--- config.mk ---
export PLATFORM = ihp-sg13g2
export DESIGN_NAME = hazard_issue_unit_flat
export DESIGN_NICKNAME = d
export VERILOG_FILES = /design/src/rtl/hazard_issue_unit_if.sv /design/src/rtl/hazard_issue_unit.sv /design/src/flat_wrapper.sv
export SDC_FILE = /design/constraint.sdc
export NUM_CORES = 1
export LEC_CHECK = 0
export BUFFER_PORTS_ARGS = -buffer_cell sg13g2_buf_4
export CAP_MARGIN = 20
export CORE_MARGIN = 20
export CORE_UTILIZATION = 56
export CTS_CLUSTER_SIZE = 8
export DETAILED_ROUTE_END_ITERATION = 10
export PLACE_DENSITY_LB_ADDON = 0.05
export SETUP_SLACK_MARGIN = 0.3
export SLEW_MARGIN = 20
export SYNTH_ARGS = -nofsm -noshare
export SYNTH_HDL_FRONTEND = slang
export SYNTH_SLANG_ARGS = --single-unit
--- constraint.sdc ---
create_clock -name clk -period 2.65 [get_ports clk]
set_clock_uncertainty 0.2 [all_clocks]
set_input_delay 0.3975 -clock clk [delete_from_list [all_inputs] [get_ports clk]]
set_output_delay 0.3975 -clock clk [all_outputs]
set_load 0.05 [all_outputs]
--- src/rtl/hazard_issue_unit_if.sv ---
// Decode/execute/memory hazard bus for the superscalar issue unit.
// Lane i occupies bits [i*REGW +: REGW] of every packed specifier bus.
interface hazard_issue_unit_if #(
  parameter int LANES = 2,
  parameter int REGW  = 5
);
  logic [LANES-1:0]      validD;
  logic [LANES*REGW-1:0] rsD;
  logic [LANES*REGW-1:0] rtD;
  logic [LANES*REGW-1:0] writeregD;
  logic [LANES-1:0]      regwriteD;
  logic [LANES-1:0]      branchD;
  logic [LANES-1:0]      hiloD;
  logic [LANES-1:0]      multD;
  logic [LANES*REGW-1:0] writeregE;
  logic [LANES-1:0]      regwriteE;
  logic [LANES-1:0]      memtoregE;
  logic [LANES*REGW-1:0] writeregM;
  logic [LANES-1:0]      memtoregM;
  logic                  start_multE;
  logic                  stallF;
  logic                  stallD;
  logic [LANES-1:0]      flushE;
  logic [31:0]           stall_count;

  modport master (
    output validD, rsD, rtD, writeregD, regwriteD, branchD, hiloD, multD,
    output writeregE, regwriteE, memtoregE, writeregM, memtoregM, start_multE,
    input  stallF, stallD, flushE, stall_count
  );

  modport slave (
    input  validD, rsD, rtD, writeregD, regwriteD, branchD, hiloD, multD,
    input  writeregE, regwriteE, memtoregE, writeregM, memtoregM, start_multE,
    output stallF, stallD, flushE, stall_count
  );
endinterface

--- src/rtl/hazard_issue_unit.sv ---
// In-order N-way issue/hazard unit: splits dependent bundles across cycles,
// tracks the multiplier busy window and counts decode stall cycles.
module hazard_issue_unit #(
  parameter int LANES       = 2,
  parameter int REGW        = 5,
  parameter int MULT_CYCLES = 4
) (
  input  logic               clk,
  input  logic               reset,
  hazard_issue_unit_if.slave bus
);
  localparam int CNTW = $clog2(MULT_CYCLES + 1);
  localparam logic [CNTW-1:0] MULT_LOAD = CNTW'(MULT_CYCLES);

  logic [LANES-1:0] issuedQ;
  logic [CNTW-1:0]  multCnt;
  logic [31:0]      stallCnt;
  logic [LANES-1:0] issue;
  logic             doneAll;
  logic             multBusy;
  logic             stall;

  function automatic logic regMatch(input logic [REGW-1:0] r, input logic [REGW-1:0] w);
    return (r == w) && (w != '0);
  endfunction

  assign multBusy = bus.start_multE | (multCnt != '0);

  // Lanes are resolved in order so a lane only sees producers that actually issue ahead of it.
  always_comb begin : issueLogic
    logic [REGW-1:0] rs, rt, wrE, wrM, wrJ;
    logic            hazard;
    logic            prefixDone;
    issue      = '0;
    prefixDone = 1'b1;
    rs         = '0;
    rt         = '0;
    wrE        = '0;
    wrM        = '0;
    wrJ        = '0;
    hazard     = 1'b0;
    for (int i = 0; i < LANES; i++) begin
      rs     = bus.rsD[i*REGW +: REGW];
      rt     = bus.rtD[i*REGW +: REGW];
      hazard = 1'b0;
      for (int k = 0; k < LANES; k++) begin
        wrE = bus.writeregE[k*REGW +: REGW];
        wrM = bus.writeregM[k*REGW +: REGW];
        if (bus.memtoregE[k] && (regMatch(rs, wrE) || regMatch(rt, wrE)))
          hazard = 1'b1;
        if (bus.branchD[i] && bus.regwriteE[k] && (regMatch(rs, wrE) || regMatch(rt, wrE)))
          hazard = 1'b1;
        if (bus.branchD[i] && bus.memtoregM[k] && (regMatch(rs, wrM) || regMatch(rt, wrM)))
          hazard = 1'b1;
      end
      if ((bus.hiloD[i] || bus.multD[i]) && multBusy)
        hazard = 1'b1;
      for (int j = 0; j < i; j++) begin
        wrJ = bus.writeregD[j*REGW +: REGW];
        if (issue[j] && bus.regwriteD[j] && (regMatch(rs, wrJ) || regMatch(rt, wrJ)))
          hazard = 1'b1;
        if (issue[j] && bus.multD[j] && (bus.hiloD[i] || bus.multD[i]))
          hazard = 1'b1;
      end
      issue[i]   = bus.validD[i] & ~issuedQ[i] & ~hazard & prefixDone & ~reset;
      prefixDone = prefixDone & (issuedQ[i] | ~bus.validD[i] | issue[i]);
    end
    doneAll = prefixDone;
  end

  assign stall           = ~doneAll & ~reset;
  assign bus.stallD      = stall;
  assign bus.stallF      = stall;
  assign bus.flushE      = ~issue;
  assign bus.stall_count = stallCnt;

  // Partial-issue mask clears once the whole bundle has gone, so the next bundle starts fresh.
  always_ff @(posedge clk) begin
    if (reset) begin
      issuedQ <= '0;
    end else if (doneAll) begin
      issuedQ <= '0;
    end else begin
      issuedQ <= issuedQ | issue;
    end
  end

  // A new start always reloads the full window, even mid-count.
  always_ff @(posedge clk) begin
    if (reset) begin
      multCnt <= '0;
    end else if (bus.start_multE) begin
      multCnt <= MULT_LOAD;
    end else if (multCnt != '0) begin
      multCnt <= multCnt - 1'b1;
    end
  end

  always_ff @(posedge clk) begin
    if (reset) begin
      stallCnt <= '0;
    end else if (stall && (stallCnt != 32'hFFFF_FFFF)) begin
      stallCnt <= stallCnt + 32'd1;
    end
  end
endmodule
--- src/flat_wrapper.sv ---
// flat-port wrapper written by rule: the top's interface ports become plain ports
module hazard_issue_unit_flat 
#(
  parameter int LANES       = 2,
  parameter int REGW        = 5,
  parameter int MULT_CYCLES = 4
)
  (clk, reset, bus_validD, bus_rsD, bus_rtD, bus_writeregD, bus_regwriteD, bus_branchD, bus_hiloD, bus_multD, bus_writeregE, bus_regwriteE, bus_memtoregE, bus_writeregM, bus_memtoregM, bus_start_multE, bus_stallF, bus_stallD, bus_flushE, bus_stall_count);
  hazard_issue_unit_if #(.LANES(LANES), .REGW(REGW)) bus_i ();
  input  logic clk;
  input  logic reset;
  input wire logic [$bits(bus_i.validD)-1:0] bus_validD;
  input wire logic [$bits(bus_i.rsD)-1:0] bus_rsD;
  input wire logic [$bits(bus_i.rtD)-1:0] bus_rtD;
  input wire logic [$bits(bus_i.writeregD)-1:0] bus_writeregD;
  input wire logic [$bits(bus_i.regwriteD)-1:0] bus_regwriteD;
  input wire logic [$bits(bus_i.branchD)-1:0] bus_branchD;
  input wire logic [$bits(bus_i.hiloD)-1:0] bus_hiloD;
  input wire logic [$bits(bus_i.multD)-1:0] bus_multD;
  input wire logic [$bits(bus_i.writeregE)-1:0] bus_writeregE;
  input wire logic [$bits(bus_i.regwriteE)-1:0] bus_regwriteE;
  input wire logic [$bits(bus_i.memtoregE)-1:0] bus_memtoregE;
  input wire logic [$bits(bus_i.writeregM)-1:0] bus_writeregM;
  input wire logic [$bits(bus_i.memtoregM)-1:0] bus_memtoregM;
  input wire logic [$bits(bus_i.start_multE)-1:0] bus_start_multE;
  output wire logic [$bits(bus_i.stallF)-1:0] bus_stallF;
  output wire logic [$bits(bus_i.stallD)-1:0] bus_stallD;
  output wire logic [$bits(bus_i.flushE)-1:0] bus_flushE;
  output wire logic [$bits(bus_i.stall_count)-1:0] bus_stall_count;
  assign bus_i.validD = bus_validD;
  assign bus_i.rsD = bus_rsD;
  assign bus_i.rtD = bus_rtD;
  assign bus_i.writeregD = bus_writeregD;
  assign bus_i.regwriteD = bus_regwriteD;
  assign bus_i.branchD = bus_branchD;
  assign bus_i.hiloD = bus_hiloD;
  assign bus_i.multD = bus_multD;
  assign bus_i.writeregE = bus_writeregE;
  assign bus_i.regwriteE = bus_regwriteE;
  assign bus_i.memtoregE = bus_memtoregE;
  assign bus_i.writeregM = bus_writeregM;
  assign bus_i.memtoregM = bus_memtoregM;
  assign bus_i.start_multE = bus_start_multE;
  assign bus_stallF = bus_i.stallF;
  assign bus_stallD = bus_i.stallD;
  assign bus_flushE = bus_i.flushE;
  assign bus_stall_count = bus_i.stall_count;
  hazard_issue_unit #(.LANES(LANES), .REGW(REGW), .MULT_CYCLES(MULT_CYCLES)) u_core (.clk(clk), .reset(reset), .bus(bus_i));
endmodule
; After elaboration in Yosys (flattened, before gate mapping)
; Cells that the tools add are included.
[classes]
reduce_logical = 65
n_addsub = 2
eq_ne = 19
mux = 18
bitwise_logic = 24
[op_table]
columns = cell, n
row1 = $eq A5 B5 Y1, 18
row2 = $logic_and A1 B1 Y1, 45
row3 = $add A32 B1 Y32 const B, 1
row4 = $ne A32 B32 Y1 const B, 1
row5 = $reduce_bool A5 Y1, 5
row6 = $mux W1, 16
row7 = $logic_or A1 B1 Y1, 11
row8 = $and A1 B1 Y1, 9
row9 = $not A1 Y1, 8
row10 = $mux W3, 2
row11 = $or A1 B1 Y1, 5
row12 = $reduce_or A2 Y1, 2
row13 = $reduce_bool A3 Y1, 1
row14 = $sub A3 B1 Y3 const B, 1
row15 = $not A2 Y2, 1
row16 = $or A2 B2 Y2, 1
row17 = $reduce_bool A2 Y1, 1
[word_totals]
in_bits = 69
word_cells = 132
reg_bits = 37

; Depth between registers and ports, before layout
; Gate-level depths: netlist (run 1).
[depth]
ltp_word = 27
ltp_mapped = 13
depth_no_buf = 10

; Worst setup path after synthesis (run 1)
; Ideal clock, no wire load.
[synth_path]
path_type = input -> output
from = in bus_writeregM[8]
to = out bus_stallF
cell_stages = 12
arrival_ns = 2.077
slack_ns = -0.024
path_buffers = 4
cell_sequence = buf_2 -> xor2_1 -> nor3_1 -> a22oi_1 -> nor3_1 -> nor4_2 -> inv_2 -> a221oi_1 -> buf_4 -> buf_8 -> nor2_1 -> buf_1
[synth_between]
elab_chain_cells = 21
[synth_rtl]
columns = element, line_no
row1 = start: declaration, flat_wrapper.sv:23  ; input wire logic [$bits(bus_i.writeregM)-1:0] bus_writeregM;
row2 = $eq A5 B5 Y1 or $reduce_bool A5 Y1 (tied branches), hazard_issue_unit.sv:24  ; return (r == w) && (w != '0);
row3 = $logic_and A1 B1 Y1, hazard_issue_unit.sv:24
row4 = $logic_or A1 B1 Y1, hazard_issue_unit.sv:53  ; if (bus.branchD[i] && bus.memtoregM[k] && (regMatch(rs, wrM) || regMatch(rt, wrM)))
row5 = $logic_and A1 B1 Y1, hazard_issue_unit.sv:53
row6 = $mux W1, hazard_issue_unit.sv:53
row7 = $mux W1, hazard_issue_unit.sv:56  ; if ((bus.hiloD[i] || bus.multD[i]) && multBusy)
row8 = $not A1 Y1, hazard_issue_unit.sv:65  ; issue[i] = bus.validD[i] & ~issuedQ[i] & ~hazard & prefixDone & ~reset;
row9 = $and A1 B1 Y1 (2 in a row), hazard_issue_unit.sv:65
row10 = $logic_and A1 B1 Y1 (2 in a row), hazard_issue_unit.sv:60  ; if (issue[j] && bus.regwriteD[j] && (regMatch(rs, wrJ) || regMatch(rt, wrJ)))
row11 = $mux W1, hazard_issue_unit.sv:60
row12 = $mux W1, hazard_issue_unit.sv:62  ; if (issue[j] && bus.multD[j] && (bus.hiloD[i] || bus.multD[i]))
row13 = $not A1 Y1, hazard_issue_unit.sv:65
row14 = $and A1 B1 Y1 (3 in a row), hazard_issue_unit.sv:65
row15 = $or A1 B1 Y1, hazard_issue_unit.sv:66  ; prefixDone = prefixDone & (issuedQ[i] | ~bus.validD[i] | issue[i]);
row16 = $and A1 B1 Y1 (*), hazard_issue_unit.sv:66
row17 = $not A1 Y1 (*), hazard_issue_unit.sv:71  ; assign stall = ~doneAll & ~reset;
row18 = $and A1 B1 Y1 (*), hazard_issue_unit.sv:71
row19 = end: declaration, flat_wrapper.sv:26  ; output wire logic [$bits(bus_i.stallF)-1:0] bus_stallF;
; Every way passes the cells marked *; elsewhere a longest branch is shown, timed or not.

; Worst setup path after layout (run 1)
[layout_path]
from = in bus_writeregE[3]
to = out bus_stallD
[layout_between]
elab_chain_cells = 26
[layout_rtl]
columns = element, line_no
row1 = start: declaration, flat_wrapper.sv:20  ; input wire logic [$bits(bus_i.writeregE)-1:0] bus_writeregE;
row2 = $eq A5 B5 Y1 or $reduce_bool A5 Y1 (tied branches), hazard_issue_unit.sv:24
row3 = $logic_and A1 B1 Y1, hazard_issue_unit.sv:24
row4 = $logic_or A1 B1 Y1, "hazard_issue_unit.sv:49, hazard_issue_unit.sv:51"
row5 = $logic_and A1 B1 Y1, hazard_issue_unit.sv:49  ; if (bus.memtoregE[k] && (regMatch(rs, wrE) || regMatch(rt, wrE)))
row6 = $mux W1, hazard_issue_unit.sv:49
row7 = $mux W1, hazard_issue_unit.sv:51  ; if (bus.branchD[i] && bus.regwriteE[k] && (regMatch(rs, wrE) || regMatch(rt, wrE)))
row8 = $mux W1, hazard_issue_unit.sv:53
row9 = $mux W1, hazard_issue_unit.sv:49
row10 = [... 8 more ...], --
row11 = $mux W1, hazard_issue_unit.sv:60
row12 = $mux W1, hazard_issue_unit.sv:62
row13 = $not A1 Y1, hazard_issue_unit.sv:65
row14 = $and A1 B1 Y1 (3 in a row), hazard_issue_unit.sv:65
row15 = $or A1 B1 Y1, hazard_issue_unit.sv:66
row16 = $and A1 B1 Y1 (*), hazard_issue_unit.sv:66
row17 = $not A1 Y1 (*), hazard_issue_unit.sv:71
row18 = $and A1 B1 Y1 (*), hazard_issue_unit.sv:71
row19 = end: declaration, flat_wrapper.sv:27  ; output wire logic [$bits(bus_i.stallD)-1:0] bus_stallD;
; Marks and branches as above.

==> results of run 1 <==
## flip-flops by register name (all words and copies together), names as in the netlist
| name | flops |
|---|---|
| u_core.bus.stall_count | 32 |
| u_core.multCnt | 3 |
| u_core.issuedQ | 2 |
## routing by layer
| layer | share of wire, % | global-route usage (%) | up-vias |
|---|---|---|---|
| Metal3 | 46 | 14.9 | 48 |
| Metal2 | 53 | 22.4 | 1517 |
| Metal4 | 1.7 | 0 | 3 |
| Metal1 | - | - | 1790 |
| Metal5 | 0.055 | 0 | - |
## power groups by stage
stage	Combinational [mW]	Clock (mW)	Sequential [mW]
detailed placement	0.263	0	0.777
global placement	0.256	0	0.776
finish	0.284	0.257	0.768
global route	0.307	0.282	0.768
floorplan	0.180	0	0.783
CTS	0.266	0.262	0.767
## final timing paths
path,to,slack [ps],startpoint
worst max-delay path,bus_stallD,340,bus_writeregE[3]
worst min-delay path,u_core.issuedQ[1],100,u_core.issuedQ[1]
worst max register to register,u_core.bus.stall_count[23],470,u_core.multCnt[0]
worst min register to register,u_core.issuedQ[1],100,u_core.issuedQ[1]
## worst max-delay path: stages
cell and delay (ps):
buf_4 90, xor2_1 130, nor3_2 60, a22oi_1 150, nor3_2 70, nor4_2 140
buf_2 140, buf_8 90, and3_1 100, a221oi_1 70, nor2_2 110, buf_4 150
## kinds of logic (layout without fill, tap and decap cells)
group           after synthesis  after routing  share of synthesized area (%)
simple gates                168            168                           26.4
flops                        37             37                           28.3
compound gates               85             85                           12.8
xor+xnor                     91             91                           20.6
mux                           3              3                          0.850
buf+inv                      64            158                           10.9
other cells                   1             37                          0.113
## cell usage in the layout, fill, tap and decap left out, types with 7 or more instances in the layout
cell type / n
a21o_1: 7
a21oi_1: 33
a22oi_1: 7
and4_1: 8
buf_1: 27
buf_4: 104
dfrbpq_1: 36
inv_1: 17
nand2_1: 8
nand3_1: 28
nand4_1: 11
nor2_1: 28
nor3_1: 22
o21ai_1: 36
or3_1: 17
tiehi: 37
xnor2_1: 17
xor2_1: 74
## layout make-up
cell class | count | share of cell area (%)
multi-input combinational | 347 | 48.9
clock buffer | 9 | 1.62
clock inverter | 3 | 0.203
timing repair buffer | 131 | 22.4
sequential | 37 | 22.5
inverter | 15 | 1.08
tie | 37 | 3.33
## what timing repair did
item / 4_1_cts / 5_1_grt
pin swaps: 2 / 15
gates resized for setup: 0 / 15
setup buffers: 3 / 8
setup endpoints to repair: 6 / 27
## through the flow
step	total power [mW]	hold slack [ps]
global placement	1.03	80.6
global route	1.36	104
finish	1.31	99.1
CTS	1.30	104
floorplan	0.963	68.5
detailed placement	1.04	91.6
==> metrics.txt, run 1 <==
# TYPE chip_impl_metric gauge
chip_impl_info{name="run_status",value="finished, final reports clean"} 1
chip_impl_metric{name="die_area",unit="mm^2"} 0.0216
chip_impl_metric{name="post-route-period-util",unit="%"} 87.2
chip_impl_metric{name="chipWidth",unit="um"} 147
chip_impl_metric{name="combinationalPowerShare",unit="%"} 21.7
chip_impl_metric{name="avgSynthCellArea",unit="um^2"} 14.3
chip_impl_metric{name="instances_no_fill",unit=""} 579
chip_impl_metric{name="synthesis.area",unit="mm^2"} 0.00641
chip_impl_metric{name="detailed_place_hpwl",unit="um"} 11700
chip_impl_info{name="root_buffer",value="buf_4"} 1
chip_impl_metric{name="wire_per_inst",unit="um"} 24.9
chip_impl_metric{name="netlist-cell-type-count",unit=""} 37
chip_impl_info{name="grt_setup_unrepaired",value="yes"} 1
chip_impl_metric{name="synth-seq-area-share",unit="%"} 28.3
chip_impl_metric{name="layout_setup_ws",unit="ps"} 340
chip_impl_metric{name="via_count_of_the_first_global_routing_pass",unit=""} 3405
chip_impl_metric{name="cp_max_fo",unit=""} 5
chip_impl_metric{name="core_area",unit="mm^2"} 0.0109
chip_impl_metric{name="slew_headroom",unit="%"} 90.2
chip_impl_metric{name="metal4RoutedLength",unit="um"} 245
chip_impl_metric{name="holdPathStages",unit=""} 2
chip_impl_metric{name="multiInputGateArea",unit="mm^2"} 0.00394
chip_impl_metric{name="max_cap_viol_count",unit=""} 0
chip_impl_metric{name="drt_iter0_drc",unit=""} 212
chip_impl_info{name="crit_path_start_kind",value="input pin"} 1
chip_impl_metric{name="timing.final.hold_violations",unit=""} 0
chip_impl_metric{name="wl_metal2",unit="um"} 7590
chip_impl_metric{name="placement_rows",unit=""} 27
chip_impl_info{name="postSynth.topFlopCell",value="dfrbpq_1"} 1
chip_impl_metric{name="number_of_diodes",unit=""} 0
chip_impl_metric{name="clk_pin_slew",unit="ps"} 40
chip_impl_metric{name="post_cts_hold_buffer_count",unit=""} 0
chip_impl_metric{name="sum_of_overflow_across_all_layers_after_global_routing",unit=""} 0
chip_impl_metric{name="final_critical_period",unit="ps"} 2310
chip_impl_metric{name="final_util",unit="%"} 74.1
chip_impl_info{name="synth_area_leader_cell",value="dfrbpq_1"} 1
chip_impl_metric{name="postRouteAntennaNets",unit=""} 0
chip_impl_metric{name="sequentialPowerShare",unit="%"} 58.7
chip_impl_metric{name="p_leak",unit="nW"} 228
chip_impl_metric{name="grt_pass1_wl",unit="um"} 22400
chip_impl_info{name="post_synth_main_area_contributors",value="dfrbpq_1, xor2_1, o21ai_1, a21oi_1, nand3_1"} 1
chip_impl_metric{name="grt.total_usage",unit="%"} 9.09
chip_impl_metric{name="p_int",unit="mW"} 1.03
chip_impl_metric{name="dp.cells",unit=""} 556
chip_impl_metric{name="synth.ff_latch_count",unit=""} 37
chip_impl_metric{name="worstRegToRegCells",unit=""} 16
chip_impl_metric{name="cts_max_path_buffers",unit=""} 2
chip_impl_metric{name="clk_latency",unit="ps"} 220
chip_impl_metric{name="buffer_ports.inserted",unit=""} 98
chip_impl_metric{name="clockPowerShare",unit="%"} 19.6
chip_impl_metric{name="tritoncts_num_sinks",unit=""} 37
chip_impl_info{name="cp-end-kind",value="primary output"} 1
chip_impl_metric{name="routed-via-count",unit=""} 3358
chip_impl_info{name="tritoncts_clock_tree",value="done"} 1
chip_impl_metric{name="setup_tns",unit="ps"} 0
chip_impl_metric{name="routed_wl",unit="um"} 14400
chip_impl_metric{name="initial_utilization",unit="%"} 58.9
chip_impl_metric{name="required",unit="ps"} 2050
chip_impl_metric{name="post-place-ws",unit="ps"} 52.3
chip_impl_metric{name="gp_routability_congestion",unit=""} 0.547
chip_impl_metric{name="metal3WireLength",unit="um"} 6590
chip_impl_info{name="hold_path.class",value="flop to flop"} 1
chip_impl_metric{name="n_fill_cell",unit=""} 532
chip_impl_metric{name="area_delta_synth_final",unit="%"} 25.8
chip_impl_info{name="path_class",value="input pin to primary output"} 1
chip_impl_metric{name="cp.arrival",unit="ps"} 1710
chip_impl_metric{name="top_level_ports",unit=""} 105
chip_impl_metric{name="worstMarginPinSlew",unit="ps"} 245
chip_impl_metric{name="report.final.setup_viol",unit=""} 0
chip_impl_metric{name="max-vdd-ir-drop",unit="mV"} 2.31
chip_impl_metric{name="yosysWarningCount",unit=""} 1
chip_impl_metric{name="antenna_found_initial",unit=""} 0
chip_impl_metric{name="htreeDepth",unit=""} 3
chip_impl_info{name="ys_top_cells_by_count",value="xor2_1, dfrbpq_1, o21ai_1"} 1
chip_impl_metric{name="drive_gt1_share",unit="%"} 23.0
chip_impl_metric{name="post_dp_cell_area",unit="mm^2"} 0.00766
chip_impl_metric{name="grt_max_degree",unit=""} 9
chip_impl_metric{name="fin_nets",unit=""} 647
chip_impl_metric{name="final_routed_drc_violation_total",unit=""} 0
chip_impl_metric{name="synthesis.instances",unit=""} 449
chip_impl_metric{name="viasPerCell",unit=""} 5.80
chip_impl_metric{name="finalMaxSlewViolations",unit=""} 0
chip_impl_metric{name="timing.fmax",unit="MHz"} 433
chip_impl_info{name="synthMostInstantiatedCell",value="xor2_1"} 1
chip_impl_metric{name="numCtsBuffers",unit=""} 9
chip_impl_metric{name="cellPowerDensity",unit="mW/mm^2"} 162
chip_impl_metric{name="detail_route.first_pass.iterations",unit=""} 4
chip_impl_metric{name="chipHeight",unit="um"} 147
chip_impl_metric{name="net_sw_share",unit="%"} 21.4
chip_impl_metric{name="final_design_area_no_fill",unit="mm^2"} 0.00806
chip_impl_metric{name="power_dissipated_by_switching_net_loads",unit="mW"} 0.280
chip_impl_metric{name="regArea",unit="mm^2"} 0.00181
chip_impl_metric{name="fanout_violations",unit=""} 0
chip_impl_metric{name="n_tap_cell",unit=""} 0
chip_impl_metric{name="yosys.area.top_type_share",unit="%"} 28.3
Power figures use the tool's default switching activity.
==> inputs of run 2 (changes only) <==
Settings changed: CORE_ASPECT_RATIO from default to 2.
==> metrics.txt, run 2 (synthesis results as in run 1) <==
# TYPE chip_impl_metric gauge
chip_impl_metric{name="numCtsBuffers",unit=""} 9
chip_impl_metric{name="initial_utilization",unit="%"} 57.7
chip_impl_metric{name="timing.fmax",unit="MHz"} 423
chip_impl_info{name="commonest_cells_after_routing_fill_and_taps_aside",value="buf_4, xor2_1, dfrbpq_1, tiehi, o21ai_1"} 1
chip_impl_metric{name="dp.cells",unit=""} 556
chip_impl_metric{name="placement_rows",unit=""} 39
chip_impl_metric{name="chipHeight",unit="um"} 191
chip_impl_info{name="run_status",value="finished, final reports clean"} 1
chip_impl_metric{name="finalMaxSlewViolations",unit=""} 0
chip_impl_info{name="tritoncts_clock_tree",value="done"} 1
chip_impl_metric{name="metal4RoutedLength",unit="um"} 1310
chip_impl_metric{name="drive_gt1_share",unit="%"} 21.9
chip_impl_metric{name="tritoncts_num_sinks",unit=""} 37
chip_impl_metric{name="cp.arrival",unit="ps"} 1770
chip_impl_info{name="grt_setup_unrepaired",value="yes"} 1
chip_impl_metric{name="post_dp_cell_area",unit="mm^2"} 0.00764
chip_impl_metric{name="routed_wl",unit="um"} 15300
chip_impl_metric{name="required",unit="ps"} 2050
chip_impl_metric{name="final_critical_period",unit="ps"} 2370
chip_impl_metric{name="via_count_of_the_first_global_routing_pass",unit=""} 3271
chip_impl_metric{name="antenna_found_initial",unit=""} 0
chip_impl_info{name="most_common_cell_after_layout_fill_and_taps_aside",value="buf_4"} 1
chip_impl_metric{name="multiInputGateArea",unit="mm^2"} 0.00391
chip_impl_metric{name="clockPowerShare",unit="%"} 27.9
chip_impl_metric{name="report.final.setup_viol",unit=""} 0
chip_impl_metric{name="final_design_area_no_fill",unit="mm^2"} 0.00795
chip_impl_metric{name="regArea",unit="mm^2"} 0.00181
chip_impl_metric{name="cp_slowest_stage_delay",unit="ps"} 240
chip_impl_metric{name="viasPerCell",unit=""} 5.92
chip_impl_metric{name="timing.final.hold_violations",unit=""} 0
chip_impl_metric{name="grt.total_usage",unit="%"} 9.75
chip_impl_metric{name="grt_max_degree",unit=""} 9
chip_impl_metric{name="chipWidth",unit="um"} 116
chip_impl_metric{name="gp_routability_congestion",unit=""} 0.596
chip_impl_metric{name="cellPowerDensity",unit="mW/mm^2"} 182
chip_impl_metric{name="post-route-period-util",unit="%"} 89.3
chip_impl_info{name="path_cells",value="buf_4 > or4_1 > o21ai_1 > a21o_1 > o21ai_1 > a21o_1 > a221oi_1 > nor2_2 > buf_4"} 1
chip_impl_metric{name="max-vdd-ir-drop",unit="mV"} 1.69
chip_impl_metric{name="fanout_violations",unit=""} 0
chip_impl_metric{name="slew_headroom",unit="%"} 90.4
chip_impl_metric{name="p_leak",unit="nW"} 247
chip_impl_metric{name="sequentialPowerShare",unit="%"} 53.2
chip_impl_info{name="hold_path.class",value="flop to flop"} 1
chip_impl_metric{name="instances_no_fill",unit=""} 575
chip_impl_metric{name="grt_pass1_wl",unit="um"} 23100
chip_impl_metric{name="htreeDepth",unit=""} 3
chip_impl_metric{name="metal3WireLength",unit="um"} 5110
chip_impl_metric{name="detail_route.first_pass.iterations",unit=""} 4
chip_impl_metric{name="net_sw_share",unit="%"} 20.9
chip_impl_metric{name="wl_metal2",unit="um"} 8850
chip_impl_metric{name="fin_nets",unit=""} 643
chip_impl_metric{name="power_dissipated_by_switching_net_loads",unit="mW"} 0.302
chip_impl_metric{name="sum_of_overflow_across_all_layers_after_global_routing",unit=""} 0
chip_impl_metric{name="final_routed_drc_violation_total",unit=""} 0
chip_impl_metric{name="wire_per_inst",unit="um"} 26.5
chip_impl_metric{name="detailed_place_hpwl",unit="um"} 12900
chip_impl_metric{name="area_delta_synth_final",unit="%"} 24.0
chip_impl_metric{name="top_level_ports",unit=""} 105
chip_impl_metric{name="cp_max_fo",unit=""} 5
chip_impl_info{name="path_class",value="input pin to primary output"} 1
chip_impl_info{name="cpMaxStageDelayCell",value="a221oi_1"} 1
chip_impl_metric{name="drt_iter0_drc",unit=""} 203
chip_impl_metric{name="setup_tns",unit="ps"} 0
chip_impl_metric{name="worstMarginPinSlew",unit="ps"} 242
chip_impl_metric{name="die_area",unit="mm^2"} 0.0221
chip_impl_metric{name="number_of_diodes",unit=""} 0
chip_impl_info{name="root_buffer",value="buf_8"} 1
chip_impl_metric{name="n_tap_cell",unit=""} 0
chip_impl_metric{name="postRouteAntennaNets",unit=""} 0
chip_impl_metric{name="core_area",unit="mm^2"} 0.0111
chip_impl_metric{name="largest_register_ff_count",unit=""} 32
chip_impl_info{name="cp-end-kind",value="primary output"} 1
chip_impl_metric{name="cts_max_path_buffers",unit=""} 2
chip_impl_info{name="crit_path_start_kind",value="input pin"} 1
chip_impl_metric{name="routed-via-count",unit=""} 3406
chip_impl_metric{name="totalPowerFinal",unit="mW"} 1.45
chip_impl_metric{name="clk_pin_slew",unit="ps"} 30
chip_impl_metric{name="buffer_ports.inserted",unit=""} 98
chip_impl_metric{name="post_cts_hold_buffer_count",unit=""} 0
chip_impl_metric{name="clk_latency",unit="ps"} 170
chip_impl_metric{name="max_cap_viol_count",unit=""} 0
chip_impl_metric{name="combinationalPowerShare",unit="%"} 18.8
chip_impl_metric{name="p_int",unit="mW"} 1.14
chip_impl_metric{name="n_fill_cell",unit=""} 546
-- run 2: path summary, 6_finish.rpt --
kind                            slack (ps)  cells past startpoint                          to              start
worst min register to register          90                      2           u_core.issuedQ[1]  u_core.issuedQ[1]
worst min-delay path                    90                      2           u_core.issuedQ[1]  u_core.issuedQ[1]
worst max-delay path                   280                      9                  bus_stallD   bus_writeregM[0]
worst max register to register         480                     12  u_core.bus.stall_count[24]  u_core.multCnt[1]
-- run 2: critical path: cells and delay by family --
family / cells / cell delay [ps]
buf+inv: 2 / 200
compound gates: 5 / 840
simple gates: 2 / 310
-- run 2: final cells by class --
| class | instances | share of cell area [%] |
|---|---|---|
| Multi-Input combinational cell | 347 | 49.2 |
| Inverter | 15 | 1.10 |
| Clock buffer | 9 | 2.67 |
| Clock inverter | 3 | 0.206 |
| Tie cell | 37 | 3.38 |
| Timing Repair Buffer | 127 | 20.6 |
| Sequential cell | 37 | 22.8 |
-- run 2: power by group through the flow --
| stage | logic (mW) | clock network (mW) | registers, mW |
|---|---|---|---|
| floorplan | 0.180 | 0 | 0.783 |
| global placement | 0.257 | 0 | 0.776 |
| detailed placement | 0.265 | 0 | 0.777 |
| CTS | 0.266 | 0.411 | 0.770 |
| global route | 0.293 | 0.430 | 0.771 |
| finish | 0.272 | 0.404 | 0.770 |
-- run 2: timing repair --
action	4_1_cts	5_1_grt
pin swaps	1	5
setup buffers	1	6
resized for setup	0	3
endpoints found under the setup margin	2	23
hold endpoints to repair	0	0
-- run 2: metal layers --
layer	GRT usage [%]	up-vias	part of all wire, %
Metal4	1.40	2	8.6
Metal3	10.9	137	33
Metal5	0	-	0
Metal1	-	1785	-
Metal2	29.7	1482	58
-- run 2: through the flow --
step	setup WS, ps	hold WS (ps)	utilization (%)
detailed placement	126	85.7	68.8
global placement	151	82.3	68.8
global route	212	114	71.5
finish	284	90.8	71.5
CTS	341	95.0	70.9
floorplan	165	68.5	-
==> inputs of run 3 (changes only) <==
Settings changed: CORE_UTILIZATION 56 to 45.
Clock period 2.65 ns to 2.2 ns, I/O delays scaled along.
==> metrics.txt, run 3 (synthesis results as in run 1) <==
# TYPE chip_impl_metric gauge
chip_impl_info{name="cp-end-kind",value="primary output"} 1
chip_impl_metric{name="p_leak",unit="nW"} 354
chip_impl_metric{name="post-route-period-util",unit="%"} 98.8
chip_impl_metric{name="final_util",unit="%"} 66.5
chip_impl_metric{name="cellPowerDensity",unit="mW/mm^2"} 204
chip_impl_metric{name="number_of_diodes",unit=""} 0
chip_impl_info{name="crit_path_start_kind",value="input pin"} 1
chip_impl_info{name="commonest_cells_after_routing_fill_and_taps_aside",value="buf_4, xor2_1, buf_1"} 1
chip_impl_metric{name="sequentialPowerShare",unit="%"} 50.2
chip_impl_metric{name="cts_max_path_buffers",unit=""} 2
chip_impl_metric{name="chipHeight",unit="um"} 209
chip_impl_info{name="hold_path.class",value="flop to flop"} 1
chip_impl_info{name="run_status",value="finished, final reports clean"} 1
chip_impl_metric{name="top_level_ports",unit=""} 105
chip_impl_metric{name="cp.arrival",unit="ps"} 1640
chip_impl_metric{name="max-vdd-ir-drop",unit="mV"} 3.38
chip_impl_metric{name="detailed_place_hpwl",unit="um"} 13600
chip_impl_info{name="most_common_cell_after_layout_fill_and_taps_aside",value="buf_4"} 1
chip_impl_metric{name="grt_pass1_wl",unit="um"} 24800
chip_impl_metric{name="fin_nets",unit=""} 700
chip_impl_info{name="tritoncts_clock_tree",value="done"} 1
chip_impl_metric{name="grt.total_usage",unit="%"} 8.85
chip_impl_metric{name="combinationalPowerShare",unit="%"} 22.7
chip_impl_info{name="path_class",value="input pin to primary output"} 1
chip_impl_metric{name="placement_rows",unit=""} 43
chip_impl_metric{name="numCtsBuffers",unit=""} 9
chip_impl_metric{name="routed-via-count",unit=""} 3672
chip_impl_metric{name="clk_pin_slew",unit="ps"} 30
chip_impl_metric{name="area_delta_synth_final",unit="%"} 41.7
chip_impl_metric{name="largest_register_ff_count",unit=""} 32
chip_impl_metric{name="n_tap_cell",unit=""} 0
chip_impl_metric{name="tritoncts_num_sinks",unit=""} 37
chip_impl_metric{name="final_routed_drc_violation_total",unit=""} 0
chip_impl_metric{name="routed_wl",unit="um"} 16600
chip_impl_metric{name="worstMarginPinSlew",unit="ps"} 228
chip_impl_metric{name="timing.final.hold_violations",unit=""} 0
chip_impl_metric{name="sum_of_overflow_across_all_layers_after_global_routing",unit=""} 0
chip_impl_info{name="grt_setup_unrepaired",value="yes"} 1
chip_impl_metric{name="drive_gt1_share",unit="%"} 28.2
chip_impl_metric{name="final.hold.worst_slack",unit="ps"} 85.3
chip_impl_metric{name="gp_routability_congestion",unit=""} 0.563
chip_impl_metric{name="buffer_ports.inserted",unit=""} 98
chip_impl_metric{name="detail_route.first_pass.iterations",unit=""} 4
chip_impl_metric{name="postRouteAntennaNets",unit=""} 0
chip_impl_metric{name="core_area",unit="mm^2"} 0.0137
chip_impl_metric{name="initial_utilization",unit="%"} 46.9
chip_impl_metric{name="slew_headroom",unit="%"} 90.9
chip_impl_metric{name="post_dp_cell_area",unit="mm^2"} 0.00803
chip_impl_metric{name="viasPerCell",unit=""} 5.78
chip_impl_metric{name="via_count_of_the_first_global_routing_pass",unit=""} 3501
chip_impl_metric{name="chipWidth",unit="um"} 124
chip_impl_metric{name="n_fill_cell",unit=""} 723
chip_impl_metric{name="setup_tns",unit="ps"} 0
chip_impl_metric{name="clockPowerShare",unit="%"} 27.1
chip_impl_metric{name="antenna_found_initial",unit=""} 0
chip_impl_metric{name="fanout_violations",unit=""} 0
chip_impl_metric{name="htreeDepth",unit=""} 3
chip_impl_metric{name="power_dissipated_by_switching_net_loads",unit="mW"} 0.383
chip_impl_metric{name="drt_iter0_drc",unit=""} 185
chip_impl_metric{name="required",unit="ps"} 1670
chip_impl_metric{name="net_sw_share",unit="%"} 20.7
chip_impl_metric{name="final_critical_period",unit="ps"} 2170
chip_impl_metric{name="final_design_area_no_fill",unit="mm^2"} 0.00908
chip_impl_metric{name="finalMaxSlewViolations",unit=""} 0
chip_impl_metric{name="clk_latency",unit="ps"} 170
chip_impl_metric{name="max_cap_viol_count",unit=""} 0
chip_impl_metric{name="p_int",unit="mW"} 1.47
chip_impl_metric{name="grt_max_degree",unit=""} 9
chip_impl_metric{name="wire_per_inst",unit="um"} 26.1
chip_impl_metric{name="die_area",unit="mm^2"} 0.0260
chip_impl_metric{name="report.final.setup_viol",unit=""} 0
chip_impl_info{name="root_buffer",value="buf_8"} 1
chip_impl_metric{name="cp_max_fo",unit=""} 2
chip_impl_metric{name="timing.fmax",unit="MHz"} 460
## run 3: final timing paths
check / start / end / slack [ps] / cells past startpoint
worst max-delay path: bus_writeregM[5] / bus_stallD / 30 / 13
worst min register to register: u_core.issuedQ[1] / u_core.issuedQ[1] / 90 / 2
worst max register to register: u_core.multCnt[1] / u_core.bus.stall_count[14] / 110 / 16
worst min-delay path: u_core.issuedQ[1] / u_core.issuedQ[1] / 90 / 2
## run 3: what timing repair did
action / CTS / global route
pin swaps: 33 / 19
gates resized for setup: 45 / 17
setup endpoints to repair: 36 / 36
setup buffers: 16 / 15
hold buffers: 0 / 0
## run 3: power groups by stage
stage                     combinational (mW)  clock, mW  sequential [mW]
after floorplan                        0.217          0            0.945
after global placement                 0.341          0            0.937
after detailed placement               0.348          0            0.937
after CTS                              0.403      0.515            0.930
after global routing                   0.451      0.543            0.931
final                                  0.422      0.502            0.931
## run 3: layout make-up
cell class                 count  area (um^2)  share of cell area (%)
inverter                      15         87.1                   0.959
clock inverter                 3         16.3                   0.180
sequential                    37         1840                    20.2
clock buffer                  12          234                    2.58
multi-input combinational    347         3980                    43.8
tie                           37          269                    2.96
timing repair buffer         184         2650                    29.2
## run 3: critical path: stages
cell	delay, ps
buf_16	60
or4_1	200
o21ai_1	110
buf_2	120
buf_1	70
buf_1	70
o21ai_1	50
buf_2	100
a21o_1	120
a221oi_1	130
buf_2	120
nor2_2	50
buf_8	110
## run 3: layer usage
layer / GRT usage (%) / wire [um] / vias up
Metal4: 0.962 / 1170 / 0
Metal3: 10.6 / 5840 / 107
Metal2: 26.2 / 9570 / 1664
Metal1: - / - / 1901
Metal5: 0 / 0 / -
## run 3: metrics by stage
step / std cells / total power [mW] / worst slack (ps)
6_report: 635 / 1.85 / 25.4
3_3_place_gp: 589 / 1.28 / -48.0
3_5_place_dp: 589 / 1.29 / -108
2_1_floorplan: 485 / 1.16 / -146
4_1_cts: 620 / 1.85 / 54.7
5_1_grt: 635 / 1.93 / -84.9
